This design was run with a modified .lib file in place of the original IHP SG13G2 PDK's. Gate delays, capacitances and power were changed (see the excerpt below), so these are not the results of the original IHP SG13G2. The PDK's .lef, .gds and wire RC files are unchanged.

**src/rtl/irq_controller.sv**
```systemverilog
// Multi-source interrupt controller: synchronised edge capture, per-source pending/payload/overrun
// tracking, lowest-index priority, one interrupt held toward the CPU until acknowledged.
module irq_controller #(
    parameter int  NUM_SRC     = 4,
    parameter int  DATA_W      = 16,
    parameter int  ADDR_W      = 32,
    parameter int  SYNC_STAGES = 2,
    parameter int  VEC_SHIFT   = 2,
    localparam int SRC_W       = (NUM_SRC > 1) ? $clog2(NUM_SRC) : 1
) (
    input  logic                      clk,
    input  logic                      rst,
    input  logic [NUM_SRC-1:0]        srcReq,
    input  logic [NUM_SRC*DATA_W-1:0] srcData,
    input  logic [NUM_SRC-1:0]        srcMask,
    input  logic [ADDR_W-1:0]         vecBase,
    input  logic                      globalEn,
    input  logic                      ack,
    input  logic [NUM_SRC-1:0]        ovrClr,
    output logic                      irq,
    output logic [DATA_W-1:0]         intData,
    output logic [ADDR_W-1:0]         intAddr,
    output logic [SRC_W-1:0]          intSrc,
    output logic [NUM_SRC-1:0]        pending,
    output logic [NUM_SRC-1:0]        overrun
);

    typedef enum logic {IDLE = 1'b0, PRESENT = 1'b1} state_t;

    state_t             state_q, state_d;
    logic [NUM_SRC-1:0] sync_q [SYNC_STAGES];
    logic [NUM_SRC-1:0] prev_q;
    logic [NUM_SRC-1:0] edge_det, hit, clr, load_buf, pending_d, overrun_d;
    logic [NUM_SRC-1:0] pending_q, overrun_q;
    logic [DATA_W-1:0]  payload_q [NUM_SRC];
    logic [SRC_W-1:0]   sel, int_src_q;
    logic [DATA_W-1:0]  int_data_q;
    logic [ADDR_W-1:0]  int_addr_q;
    logic               present_load;

    // NOTE: sequential state uses non-blocking assignments so every flop samples pre-edge values.
    always_ff @(posedge clk or posedge rst) begin
        if (rst) begin
            for (int s = 0; s < SYNC_STAGES; s++) sync_q[s] <= '0;
            prev_q <= '0;
        end else begin
            sync_q[0] <= srcReq;
            for (int s = 1; s < SYNC_STAGES; s++) sync_q[s] <= sync_q[s-1];
            prev_q <= sync_q[SYNC_STAGES-1];
        end
    end

    assign edge_det = sync_q[SYNC_STAGES-1] & ~prev_q;

    // NOTE: every always_comb output gets a default first so no latch can be inferred.
    always_comb begin
        hit       = '0;
        clr       = '0;
        load_buf  = '0;
        pending_d = '0;
        overrun_d = '0;
        for (int i = 0; i < NUM_SRC; i++) begin
            hit[i]       = edge_det[i] & srcMask[i];
            // An edge landing on the ack of its own presented source re-arms it instead of overrunning.
            clr[i]       = (state_q == PRESENT) && ack && (int_src_q == SRC_W'(i));
            load_buf[i]  = hit[i] & (~pending_q[i] | clr[i]);
            pending_d[i] = (pending_q[i] & ~clr[i]) | hit[i];
            overrun_d[i] = (hit[i] & pending_q[i] & ~clr[i]) | (overrun_q[i] & ~ovrClr[i]);
        end
    end

    // NOTE: the payload buffers are reset as well, so nothing reads as X after reset.
    always_ff @(posedge clk or posedge rst) begin
        if (rst) begin
            pending_q <= '0;
            overrun_q <= '0;
            for (int i = 0; i < NUM_SRC; i++) payload_q[i] <= '0;
        end else begin
            pending_q <= pending_d;
            overrun_q <= overrun_d;
            for (int i = 0; i < NUM_SRC; i++) begin
                if (load_buf[i]) payload_q[i] <= srcData[i*DATA_W +: DATA_W];
            end
        end
    end

    // Lowest pending index wins.
    always_comb begin
        sel = '0;
        for (int i = NUM_SRC - 1; i >= 0; i--) begin
            if (pending_q[i]) sel = SRC_W'(i);
        end
    end

    always_comb begin
        state_d      = state_q;
        present_load = 1'b0;
        case (state_q)
            IDLE: begin
                if (|pending_q) begin
                    state_d      = PRESENT;
                    present_load = 1'b1;
                end
            end
            PRESENT: begin
                if (ack) state_d = IDLE;
            end
            default: state_d = IDLE;
        endcase
    end

    always_ff @(posedge clk or posedge rst) begin
        if (rst) begin
            state_q    <= IDLE;
            int_src_q  <= '0;
            int_data_q <= '0;
            int_addr_q <= '0;
        end else begin
            state_q <= state_d;
            if (present_load) begin
                int_src_q  <= sel;
                int_data_q <= payload_q[sel];
                int_addr_q <= vecBase + (ADDR_W'(sel) << VEC_SHIFT);
            end
        end
    end

    assign irq     = (state_q == PRESENT) & globalEn;
    assign intData = int_data_q;
    assign intAddr = int_addr_q;
    assign intSrc  = int_src_q;
    assign pending = pending_q;
    assign overrun = overrun_q;

endmodule

```
**config.mk**
```make
export PLATFORM = ihp-sg13g2
export DESIGN_NAME = irq_controller
export DESIGN_NICKNAME = d
export VERILOG_FILES = /design/src/rtl/irq_controller.sv
export SDC_FILE = /design/constraint.sdc
export NUM_CORES = 1
export LEC_CHECK = 0
export BUFFER_PORTS_ARGS = -buffer_cell sg13g2_buf_2
export CAP_MARGIN = 20
export CORE_ASPECT_RATIO = 1.4
export CORE_MARGIN = 20
export CORE_UTILIZATION = 38
export CTS_CLUSTER_SIZE = 4
export DETAILED_ROUTE_END_ITERATION = 8
export GPL_TIMING_DRIVEN = 0
export LIB_FILES = /design/modified/sg13g2_stdcell_typ_1p20V_25C.lib
export REMOVE_ABC_BUFFERS = 1
export SYNTH_ARGS = -nofsm -noshare
export SYNTH_HDL_FRONTEND = slang
export SYNTH_SLANG_ARGS = --single-unit
```
**constraint.sdc**
```tcl
create_clock -name clk -period 2.25 [get_ports clk]
set_clock_uncertainty 0.2 [all_clocks]
set_input_delay 0.45 -clock clk [delete_from_list [all_inputs] [get_ports clk]]
set_output_delay 0.45 -clock clk [all_outputs]
set_load 0.01 [all_outputs]
```
**ihp-sg13g2_excerpts/config.mk**
```make
# Some lines of ihp-sg13g2/config.mk
# A value set with ?= is a default, which the design's own settings replace.
export DONT_USE_CELLS += \
sg13g2_lgcp_1 \
sg13g2_sighold \
sg13g2_slgcp_1 \
sg13g2_dfrbp_2
export IO_PLACER_V ?= Metal2
export IO_PLACER_H ?= Metal3
export CORE_MARGIN ?= 17.5
export PLACE_DENSITY ?= 0.65
export MIN_ROUTING_LAYER    ?= Metal2
export MAX_ROUTING_LAYER    ?= Metal5
```
**ihp-sg13g2_excerpts/tech.lef**
```lef
# Some lines of ihp-sg13g2/lef/sg13g2_tech.lef
LAYER Metal2
  TYPE ROUTING ;
  DIRECTION VERTICAL ;
  PITCH 0.48 ;
  WIDTH 0.20 ;
END Metal2
LAYER Metal3
  TYPE ROUTING ;
  DIRECTION HORIZONTAL ;
  PITCH 0.42 ;
  WIDTH 0.20 ;
END Metal3
LAYER Metal4
  TYPE ROUTING ;
  DIRECTION VERTICAL ;
  PITCH 0.48 ;
  WIDTH 0.20 ;
END Metal4
LAYER Metal5
  TYPE ROUTING ;
  DIRECTION HORIZONTAL ;
  PITCH 0.42 ;
  WIDTH 0.20 ;
END Metal5
# Some lines of ihp-sg13g2/lef/sg13g2_stdcell.lef
SITE CoreSite
  CLASS CORE ;
  SIZE 0.48 BY 3.78 ;
END CoreSite
```
**ihp-sg13g2_excerpts/setRC.tcl**
```tcl
# Some lines of ihp-sg13g2/setRC.tcl
# kohm/um and pF/um, for estimates until the routed wires are extracted.
set_layer_rc -layer Metal2 -resistance 2.53519E-03 -capacitance 1.69121E-04
set_layer_rc -layer Metal3 -resistance 1.54329E-03 -capacitance 1.82832E-04
set_layer_rc -layer Metal4 -resistance 6.31424E-04 -capacitance 1.66454E-04
set_layer_rc -layer Metal5 -resistance 6.84051E-04 -capacitance 8.57431E-05
set_wire_rc -signal -resistance 2.07259E-03 -capacitance 1.73072E-04
set_wire_rc -clock -resistance 2.48603E-03 -capacitance 1.44812E-04
```
**ihp-sg13g2_excerpts/modified/cells.lib**
```liberty
/* modified .lib: these are not the original PDK's values */
/* Excerpt of the modified library that the flow read. Cells: for some kinds of gate, the type with
   the most instances after synthesis. Some cells of the worst setup path after layout are included.
   Delay tables are given for some arcs of that path, cut to the rows and columns near its slews and
   loads. The other tables are samples, cut to their first index points. Everything else is left
   out. */
/* /design/modified/sg13g2_stdcell_typ_1p20V_25C.lib (modified) */
library (sg13g2_stdcell_typ_1p20V_25C) {
  delay_model : table_lookup;
  capacitive_load_unit (1,pf);
  leakage_power_unit : "1pW";
  time_unit : "1ns";
  voltage_unit : "1V";
  nom_voltage : 1.2;
  power_lut_template (POWER_7x7ds1) {
    variable_1 : input_transition_time;
    variable_2 : total_output_net_capacitance;
  }
  lu_table_template (TIMING_DELAY_7x7ds1) {
    variable_1 : input_net_transition;
    variable_2 : total_output_net_capacitance;
  }
  power_lut_template (passive_POWER_7x1ds1) {
    variable_1 : input_transition_time;
  }
  cell (sg13g2_a21oi_1) {
    area : 9.072;
    cell_leakage_power : 282.758;
    pin (Y) {
      direction : "output";
      function : "!((A1*A2)+B1)";
      timing () {
        related_pin : "A1";
        timing_sense : negative_unate;
        timing_type : combinational;
        cell_rise (TIMING_DELAY_7x7ds1) {
          index_1 ("0.0186, 0.0966, 0.174");
          index_2 ("0.001, 0.0234, 0.039");
          values ( \
            "0.0501939, 0.191212, 0.287548", \
            "0.0777331, 0.225943, 0.322732", \
            "0.0928082, 0.255144, 0.353164" \
          );
        }
      }
    }
    pin (A1) {
      direction : "input";
      capacitance : 0.0022303;
      rise_capacitance : 0.00220958;
      fall_capacitance : 0.00225102;
    }
    pin (A2) {
      direction : "input";
      capacitance : 0.00225662;
      rise_capacitance : 0.00229091;
      fall_capacitance : 0.00222234;
    }
    pin (B1) {
      direction : "input";
      capacitance : 0.00212993;
      rise_capacitance : 0.00218211;
      fall_capacitance : 0.00207776;
    }
  }
  cell (sg13g2_and2_1) {
    area : 9.072;
    cell_leakage_power : 194.03;
    pin (X) {
      direction : "output";
      function : "(A*B)";
      timing () {
        related_pin : "A";
        timing_sense : positive_unate;
        timing_type : combinational;
        cell_rise (TIMING_DELAY_7x7ds1) {
          index_1 ("0.0186, 0.0966, 0.174");
          index_2 ("0.001, 0.0234, 0.039");
          values ( \
            "0.078231, 0.159397, 0.210966", \
            "0.116215, 0.198529, 0.250009", \
            "0.141141, 0.22443, 0.276177" \
          );
        }
      }
    }
    pin (A) {
      direction : "input";
      capacitance : 0.00193235;
      rise_capacitance : 0.00193372;
      fall_capacitance : 0.00193096;
    }
    pin (B) {
      direction : "input";
      capacitance : 0.00192745;
      rise_capacitance : 0.00196802;
      fall_capacitance : 0.00188688;
    }
  }
  cell (sg13g2_buf_1) {
    area : 7.2576;
    cell_leakage_power : 311.094;
    pin (X) {
      direction : "output";
      function : "A";
    }
    pin (A) {
      direction : "input";
      capacitance : 0.00160701;
      rise_capacitance : 0.00162784;
      fall_capacitance : 0.00158618;
    }
  }
  cell (sg13g2_buf_2) {
    area : 9.072;
    pin (X) {
      direction : "output";
      function : "A";
      timing () {
        related_pin : "A";
        timing_sense : positive_unate;
        timing_type : combinational;
        cell_rise (TIMING_DELAY_7x7ds1) {
          index_1 ("0.0186, 0.0966, 0.174");
          index_2 ("0.001, 0.0468, 0.078");
          values ( \
            "0.0381264, 0.0858174, 0.115578", \
            "0.0635857, 0.112012, 0.141739", \
            "0.0800584, 0.129492, 0.159265" \
          );
        }
      }
    }
    pin (A) {
      direction : "input";
      capacitance : 0.00185967;
      rise_capacitance : 0.00189073;
      fall_capacitance : 0.00182862;
    }
  }
  cell (sg13g2_dfrbpq_1) {
    area : 48.9888;
    cell_leakage_power : 832.141;
    pin (Q) {
      direction : "output";
      function : "IQ";
      timing () {
        related_pin : "CLK";
        timing_sense : non_unate;
        timing_type : rising_edge;
        cell_rise (TIMING_DELAY_7x7ds1) {
          index_1 ("0.0186, 0.0966, 0.174");
          index_2 ("0.001, 0.0234");
          values ( \
            "0.128176, 0.181676", \
            "0.158984, 0.212956", \
            "0.180033, 0.233905" \
          );
        }
      }
    }
    pin (CLK) {
      direction : "input";
      capacitance : 0.00216035;
      rise_capacitance : 0.00231609;
      fall_capacitance : 0.00197865;
      internal_power () {
        rise_power (passive_POWER_7x1ds1) {
          index_1 ("0.0186, 0.0966, 0.174");
          values ( \
            "0.0128143, 0.0123662, 0.0123968" \
          );
        }
      }
    }
    pin (D) {
      direction : "input";
      capacitance : 0.0011073;
      rise_capacitance : 0.00109943;
      fall_capacitance : 0.00111518;
    }
    pin (RESET_B) {
      direction : "input";
      capacitance : 0.00396759;
      rise_capacitance : 0.00397534;
      fall_capacitance : 0.00396114;
    }
    ff (IQ,IQN) {
      clear : "RESET_B'";
      clocked_on : "CLK";
      next_state : "D";
    }
  }
  cell (sg13g2_inv_1) {
    area : 5.4432;
    cell_leakage_power : 131.677;
    pin (Y) {
      direction : "output";
      function : "!(A)";
      timing () {
        related_pin : "A";
        timing_sense : negative_unate;
        timing_type : combinational;
        cell_rise (TIMING_DELAY_7x7ds1) {
          index_1 ("0.0186, 0.0966");
          index_2 ("0.001, 0.0234");
          values ( \
            "0.0154235, 0.0636727", \
            "0.0298751, 0.0955342" \
          );
        }
      }
    }
    pin (A) {
      direction : "input";
      capacitance : 0.00295347;
      rise_capacitance : 0.00300678;
      fall_capacitance : 0.00290018;
    }
  }
  cell (sg13g2_mux2_1) {
    area : 18.144;
    cell_leakage_power : 647.872;
    pin (X) {
      direction : "output";
      function : "(!S*A0)+(S*A1)";
      timing () {
        related_pin : "A0";
        timing_sense : positive_unate;
        timing_type : combinational;
        cell_rise (TIMING_DELAY_7x7ds1) {
          index_1 ("0.0186, 0.0966");
          index_2 ("0.001, 0.0234, 0.039");
          values ( \
            "0.055989, 0.106037, 0.137495", \
            "0.081157, 0.13144, 0.162967" \
          );
        }
      }
      internal_power () {
        related_pin : "S";
        rise_power (POWER_7x7ds1) {
          index_1 ("0.0186, 0.0966, 0.174");
          index_2 ("0.001, 0.0234");
          values ( \
            "0.00689835, 0.0071876", \
            "0.00682893, 0.00710351", \
            "0.00680521, 0.00702599" \
          );
        }
      }
    }
    pin (A0) {
      direction : "input";
      capacitance : 0.00222444;
      rise_capacitance : 0.00225841;
      fall_capacitance : 0.00219046;
    }
    pin (A1) {
      direction : "input";
      capacitance : 0.00230769;
      rise_capacitance : 0.00234152;
      fall_capacitance : 0.00227386;
    }
    pin (S) {
      direction : "input";
      capacitance : 0.00404025;
      rise_capacitance : 0.00407727;
      fall_capacitance : 0.00400322;
    }
  }
  cell (sg13g2_nand2_1) {
    area : 7.2576;
    cell_leakage_power : 198.239;
    pin (Y) {
      direction : "output";
      function : "!(A*B)";
    }
    pin (A) {
      direction : "input";
      capacitance : 0.00227988;
      rise_capacitance : 0.00231284;
      fall_capacitance : 0.00224693;
    }
    pin (B) {
      direction : "input";
      capacitance : 0.00235271;
      rise_capacitance : 0.00244586;
      fall_capacitance : 0.00225956;
    }
  }
  cell (sg13g2_nand3_1) {
    area : 9.072;
    pin (Y) {
      direction : "output";
      function : "!(A*B*C)";
      timing () {
        related_pin : "C";
        timing_sense : negative_unate;
        timing_type : combinational;
        cell_rise (TIMING_DELAY_7x7ds1) {
          index_1 ("0.3294, 0.6408");
          index_2 ("0.001, 0.0234, 0.039");
          values ( \
            "0.12524, 0.282546, 0.355967", \
            "0.162, 0.383425, 0.481751" \
          );
        }
      }
    }
    pin (A) {
      direction : "input";
      capacitance : 0.00227502;
      rise_capacitance : 0.00230343;
      fall_capacitance : 0.0022466;
    }
    pin (B) {
      direction : "input";
      capacitance : 0.0023775;
      rise_capacitance : 0.00246078;
      fall_capacitance : 0.00229422;
    }
    pin (C) {
      direction : "input";
      capacitance : 0.00235354;
      rise_capacitance : 0.0024492;
      fall_capacitance : 0.00225789;
    }
  }
  cell (sg13g2_nand4_1) {
    area : 10.8864;
    pin (Y) {
      direction : "output";
      function : "!(A*B*C*D)";
      timing () {
        related_pin : "C";
        timing_sense : negative_unate;
        timing_type : combinational;
        cell_fall (TIMING_DELAY_7x7ds1) {
          index_1 ("0.0186, 0.0966, 0.174");
          index_2 ("0.0234, 0.039, 0.0648");
          values ( \
            "0.313679, 0.463138, 0.709916", \
            "0.350264, 0.500232, 0.747715", \
            "0.382067, 0.532881, 0.780454" \
          );
        }
      }
      timing () {
        related_pin : "D";
        timing_sense : negative_unate;
        timing_type : combinational;
        cell_fall (TIMING_DELAY_7x7ds1) {
          index_1 ("0.0186, 0.0966, 0.174, 0.3294");
          index_2 ("0.001, 0.0234, 0.039, 0.0648");
          values ( \
            "0.101207, 0.318286, 0.467796, 0.714339", \
            "0.132729, 0.353782, 0.503732, 0.751272", \
            "0.15433, 0.382392, 0.532998, 0.780501", \
            "0.186038, 0.431898, 0.586292, 0.835617" \
          );
        }
      }
    }
    pin (A) {
      direction : "input";
      capacitance : 0.00226811;
      rise_capacitance : 0.00229295;
      fall_capacitance : 0.00224327;
    }
    pin (B) {
      direction : "input";
      capacitance : 0.00237817;
      rise_capacitance : 0.00245451;
      fall_capacitance : 0.00230182;
    }
    pin (C) {
      direction : "input";
      capacitance : 0.00239297;
      rise_capacitance : 0.00247935;
      fall_capacitance : 0.00230658;
    }
    pin (D) {
      direction : "input";
      capacitance : 0.00236948;
      rise_capacitance : 0.0024658;
      fall_capacitance : 0.00227316;
    }
  }
  cell (sg13g2_nor2_1) {
    area : 7.2576;
    cell_leakage_power : 203.163;
    pin (Y) {
      direction : "output";
      function : "!(A+B)";
    }
    pin (A) {
      direction : "input";
      capacitance : 0.00273661;
      rise_capacitance : 0.00271096;
      fall_capacitance : 0.00276226;
    }
    pin (B) {
      direction : "input";
      capacitance : 0.00262715;
      rise_capacitance : 0.00269349;
      fall_capacitance : 0.00256081;
    }
  }
  cell (sg13g2_nor4_1) {
    area : 10.8864;
    pin (Y) {
      direction : "output";
      function : "!(A+B+C+D)";
      timing () {
        related_pin : "B";
        timing_sense : negative_unate;
        timing_type : combinational;
        cell_rise (TIMING_DELAY_7x7ds1) {
          index_1 ("0.174, 0.3294, 0.6408, 1.263");
          index_2 ("0.001, 0.0234, 0.039");
          values ( \
            "0.148211, 0.412358, 0.591057", \
            "0.171143, 0.451251, 0.630802", \
            "0.19983, 0.520634, 0.708483", \
            "0.234794, 0.629643, 0.839156" \
          );
        }
      }
    }
    pin (A) {
      direction : "input";
      capacitance : 0.00268807;
      rise_capacitance : 0.00265716;
      fall_capacitance : 0.00271898;
    }
    pin (B) {
      direction : "input";
      capacitance : 0.0027027;
      rise_capacitance : 0.00269448;
      fall_capacitance : 0.00271091;
    }
    pin (C) {
      direction : "input";
      capacitance : 0.0026751;
      rise_capacitance : 0.00268755;
      fall_capacitance : 0.00266263;
    }
    pin (D) {
      direction : "input";
      capacitance : 0.00254933;
      rise_capacitance : 0.00263201;
      fall_capacitance : 0.00246666;
    }
  }
  cell (sg13g2_o21ai_1) {
    area : 9.072;
    cell_leakage_power : 225.419;
    pin (Y) {
      direction : "output";
      function : "!((A1+A2)*B1)";
      timing () {
        related_pin : "A1";
        timing_sense : negative_unate;
        timing_type : combinational;
        cell_rise (TIMING_DELAY_7x7ds1) {
          index_1 ("0.0186, 0.0966");
          index_2 ("0.001, 0.0234, 0.039");
          values ( \
            "0.0561469, 0.187847, 0.278027", \
            "0.0800926, 0.215067, 0.305484" \
          );
        }
      }
      internal_power () {
        related_pin : "B1";
        rise_power (POWER_7x7ds1) {
          index_1 ("0.0186, 0.0966, 0.174");
          index_2 ("0.001, 0.0234, 0.039");
          values ( \
            "0.00158805, 0.00206962, 0.00206247", \
            "0.00144423, 0.0018483, 0.00188484", \
            "0.00158327, 0.00171265, 0.00184052" \
          );
        }
      }
    }
    pin (A1) {
      direction : "input";
      capacitance : 0.00242752;
      rise_capacitance : 0.00249421;
      fall_capacitance : 0.00236082;
    }
    pin (A2) {
      direction : "input";
      capacitance : 0.00240523;
      rise_capacitance : 0.00253983;
      fall_capacitance : 0.00227064;
    }
    pin (B1) {
      direction : "input";
      capacitance : 0.00231093;
      rise_capacitance : 0.00237573;
      fall_capacitance : 0.00224614;
    }
  }
  cell (sg13g2_or4_1) {
    area : 14.5152;
    cell_leakage_power : 197.333;
    pin (X) {
      direction : "output";
      function : "(A+B+C+D)";
      timing () {
        related_pin : "A";
        timing_sense : positive_unate;
        timing_type : combinational;
        cell_rise (TIMING_DELAY_7x7ds1) {
          index_1 ("0.0186, 0.0966");
          index_2 ("0.001, 0.0234");
          values ( \
            "0.0466095, 0.0946618", \
            "0.0763347, 0.124281" \
          );
        }
      }
    }
    pin (A) {
      direction : "input";
      capacitance : 0.00181149;
      rise_capacitance : 0.00182071;
      fall_capacitance : 0.00180228;
    }
    pin (B) {
      direction : "input";
      capacitance : 0.001748;
      rise_capacitance : 0.00177257;
      fall_capacitance : 0.00172344;
    }
    pin (C) {
      direction : "input";
      capacitance : 0.00172507;
      rise_capacitance : 0.00176076;
      fall_capacitance : 0.00168939;
    }
    pin (D) {
      direction : "input";
      capacitance : 0.0016676;
      rise_capacitance : 0.0017406;
      fall_capacitance : 0.00159461;
    }
  }
  cell (sg13g2_xor2_1) {
    area : 14.5152;
    cell_leakage_power : 426.927;
    pin (X) {
      direction : "output";
      function : "(A^B)";
      timing () {
        related_pin : "A";
        timing_sense : non_unate;
        timing_type : combinational;
        cell_rise (TIMING_DELAY_7x7ds1) {
          index_1 ("0.0186, 0.0966, 0.174");
          index_2 ("0.001, 0.0234");
          values ( \
            "0.0651861, 0.21164", \
            "0.096947, 0.248381", \
            "0.116384, 0.279309" \
          );
        }
      }
    }
    pin (A) {
      direction : "input";
      capacitance : 0.00407914;
      rise_capacitance : 0.00412769;
      fall_capacitance : 0.00403058;
    }
    pin (B) {
      direction : "input";
      capacitance : 0.00364628;
      rise_capacitance : 0.00370391;
      fall_capacitance : 0.00358866;
    }
  }
}
```
# results with the modified .lib
# The excerpt's cells in the synthesized netlist

Instances and area:

| cell             | count | area of all instances (µm²) |
|---|---|---|
| dfrbpq_1         | 135   | 6,613.5 |
| mux2_1           | 84    | 1,524.1 |
| buf_1            | 41    | 297.6 |
| nand2_1          | 37    | 268.5 |
| o21ai_1          | 33    | 299.4 |
| nand3_1          | 28    | 254.0 |
| nand4_1          | 25    | 272.2 |
| xor2_1           | 14    | 203.2 |
| and2_1           | 13    | 117.9 |
| inv_1            | 10    | 54.4 |
| or4_1            | 6     | 87.1 |
| nor2_1           | 6     | 43.5 |
| nor4_1           | 5     | 54.4 |
| a21oi_1          | 5     | 45.4 |
| buf_2            | 2     | 18.1 |
| other types (18) | 67    | 1,244.6 |
| all cells        | 511   | 11,398.0 |

# Worst setup path after layout, arc by arc

Extracted parasitics: loads include the wires, and delays are computed at the effective capacitance, not at the whole load.

Kind: input-to-reg
Arrival at the input port: 0.4500 ns

Arcs:

| cell    | pins   | edges        | input wire delay (ns) | slew at the input (ns) | fanout | load capacitance (pF) | cell delay (ns) |
|---|---|---|---|---|---|---|---|
| buf_2   | A to X | rise to rise | 0.0000                | 0.0001                 | 4      | 0.0185                | 0.0501 |
| nand4_1 | C to Y | rise to fall | 0.0003                | 0.0320                 | 4      | 0.0240                | 0.3260 |
| nor4_1  | B to Y | fall to rise | 0.0005                | 0.3486                 | 1      | 0.0072                | 0.2509 |
| nand4_1 | D to Y | rise to fall | 0.0001                | 0.1942                 | 8      | 0.0289                | 0.4416 |
| nand3_1 | C to Y | fall to rise | 0.0006                | 0.4273                 | 1      | 0.0037                | 0.1583 |
| nand4_1 | D to Y | rise to fall | 0.0000                | 0.1247                 | 1      | 0.0026                | 0.1564 |

Arrival: 1.8348 ns
Data required time: 2.1393 ns
Setup slack: 0.3046 ns

# results with the modified .lib
==> metrics.md <==
| Metric | Value |
|---|---|
| Status | finished with violations |
| Failing checks | max-fanout violations |
| Final WL | ~27 mm |
| Largest area contributor in the netlist | dfrbpq_1 |
| Worst Setup Slack post-DPL | around 120 ps |
| Layout area overhead | 29.1% |
| I/O pins | roughly 170 |
| WL per Instance | between 30 and 40 um |
| Max Fanout on Critical Path | 8 |
| Via Count | about 4800 |
| Share of cells above drive strength 1 | 30.4% |
| Mean Syn Cell Area | roughly 22 um^2 |
| Vias in the first global route | between 5000 and 6000 |
| Fin area | between 10000 and 15000 um^2 |
| Drt first pass iters | 4 |
| Setup ws final | a little over 300 ps |
| CP peak stage delay | roughly 440 ps |
| Type of the worst setup path | input pin to flip-flop |
| Most used cell, CP | nand4_1 |
| CTS tree | built |
| Max-fanout violation count | 1 |
| Synth top area cells | dfrbpq_1 58%, mux2_1 13%, mux4_1 5.3% |
| Final period util | between 80 and 90% |
| Setup TNS | 0 ps |
| Hold Fails Final Rpt | 0 |
| Die height | between 200 and 250 um |
| Synth cell count leaders | 135 x dfrbpq_1, 84 x mux2_1, 41 x buf_1 |
| Warnings, synthesis | 1 |
| Fmax | roughly 0.51 GHz |
| 1st-iter DRT viols | approximately 230 |
| Fillcell total | 1599 |
| Largest net degree at the start of global routing | 17 |
| Row cnt | 53 |
| Startpoint types | input pin |
| Dpl cell area | roughly 13000 um^2 |
| Total congestion overflow | 0 |
| Drt via density | between 6 and 7 |
| Initial Utilization | around two fifths |
| Slew Limit Fails | 0 |
| Tapcells | 0 |
| GRT Util Overall | under 10% |
| Yosys cell types | 33 |
| Final hold slack | between 30 and 40 ps |
| Hold Path Depth | 2 |
| RSZ-0062 raised after global routing | false |
| Worst-margin pin slew | ~430 ps |
| Antenna viol nets, final | 0 |
| Antenna violations before repair | 0 |
| Hold Path Class | flip-flop to flip-flop |
| Reg2Reg Depth | 10 |
| Sequential cell area fraction in the yosys report | around 58% |
| Worst vdd ir | 7780 uV |
| Post-route DRC violation count | 0 |
| Clk buf depth | 3 |
| Cell Pwr Density | between 700 and 800 nW/um^2 |
| Final Util | between 50% and 60% |
| Ys flop type | dfrbpq_1 |
| Clock-pin slew on the worst setup and hold paths | around 20 ps |
| Port buffer count | 170 |
| Max Cap Violations | 0 |
| Synth Instances | approximately 500 |
| Setup bufs post-CTS | 0 |
| N_diodes | 0 |
| #FFs+latches synth | 135 |
| Pleak | ~2400 nW |
| Clock sinks | 135 |
| Number of H-tree levels | 5 |
| Slew HR | a little over 80% |
| DIE AREA | between 40000 and 50000 um^2 |
| Setup crit end kind | flip-flop |
| Yosys top cell area share | between 50% and 60% |
| Final #Nets | 864 |
| Worst Path Required | ~2100 ps |
| Resized cells post-CTS | 0 |
| Crit path cell chain | buf_2, nand4_1, nor4_1, nand4_1, nand3_1, nand4_1 |
| Critical Path AT | approximately 1800 ps |
| HPWL Detailed | ~21 mm |
| CP max-delay cell | nand4_1 |
| Period minus WS final | 1950 ps |
| DIE WIDTH | 186 um |
| Total CTS buffers | a little under 50 |
| Core area | between 20000 and 30000 um^2 |
| First-pass GRT wire length | 39.5 mm |
| Synth Cell Area | about 11000 um^2 |
| Setup-failing EPs final | 0 |
| Clock latency on the worst-skew pair | 210 ps |
| Root Driver | buf_8 |
| Final GP Congestion | about 0.53 |
| Count leader, synth | dfrbpq_1 |
[logic make-up (layout without fill, tap and decap cells)]
| kind of cell | after synthesis | count (layout) | synth area share, % |
|---|---|---|---|
| AOI/OAI and AO/OA | 43 | 43 | 3.61 |
| xor gates and xnor gates | 19 | 19 | 2.42 |
| and+or+nand+nor | 157 | 157 | 13.3 |
| buffers and inverters | 57 | 303 | 3.92 |
| muxes | 100 | 100 | 18.7 |
| DFF | 135 | 135 | 58.0 |
[cell usage in the layout, fill, tap and decap left out, types with 7 or more instances in the layout]
cell type,count
buf_2,170
dfrbpq_1,135
mux2_1,84
buf_1,59
nand2_1,37
o21ai_1,33
buf_8,33
nand3_1,28
nand4_1,25
mux4_1,16
buf_16,16
xor2_1,14
and2_1,13
inv_1,10
nand2b_1,10
dlygate4sd3_1,8
buf_4,7
[sequential cells by signal (all words and copies together) (netlist names)]
signal / count
overrun: 4
state_q: 1
intData: 16
intAddr: 32
intSrc: 2
pending: 4
payload_q: 64
sync_q: 8
prev_q: 4
[critical path: cells and delay by family]
| kind | cells | cell delay, ps |
|---|---|---|
| AND/OR/NAND/NOR | 5 | 1340 |
| buffers and inverters | 1 | 50 |
[repair_timing]
action | in CTS | in global routing
hold endpoints to repair | 8 | 0
hold buffers | 8 | 0
endpoints found under the setup margin | 0 | 0
[routing by layer]
| metal | GRT usage, % | vias to the layer above | wire (um) |
|---|---|---|---|
| Metal1 | - | 2449 | - |
| Metal2 | 19.5 | 2222 | 14400 |
| Metal3 | 12.5 | 112 | 12200 |
| Metal4 | 0.333 | 6 | 604 |
| Metal5 | 0 | - | 12 |
[cell type report]
| cell class | count | area (um^2) | area share, % |
|---|---|---|---|
| Sequential cell | 135 | 6610 | 44.9 |
| Multi-Input combinational cell | 319 | 4340 | 29.5 |
| Timing Repair Buffer | 237 | 2100 | 14.3 |
| Inverter | 10 | 54.4 | 0.370 |
| Clock buffer | 56 | 1610 | 10.9 |
[power breakdown]
part	total [W]	switching, W	internal (W)
registers	0.00580	0.000332	0.00547
clock network	0.00370	0.000722	0.00298
logic	0.00226	0.000980	0.00128
[stage by stage]
stage / cells / power (W)
after floorplan: 464 / 0.00703
after global placement: 634 / 0.00805
after detailed placement: 693 / 0.00811
after CTS: 757 / 0.0118
after global routing: 757 / 0.0122
final: 757 / 0.0118
[worst paths after layout]
| check | from | endpoint | slack, ps |
|---|---|---|---|
| max in group asynchronous | rst | payload_q[58] | 1090 |
| min | intAddr[13] | intAddr[13] | 30 |
| max | vecBase[7] | intAddr[26] | 300 |
| min reg2reg | intAddr[13] | intAddr[13] | 30 |
| max reg2reg | pending[2] | intAddr[21] | 530 |
| min in group asynchronous | rst | intData[15] | 370 |
Note: power is estimated with default switching activity, not from simulation.
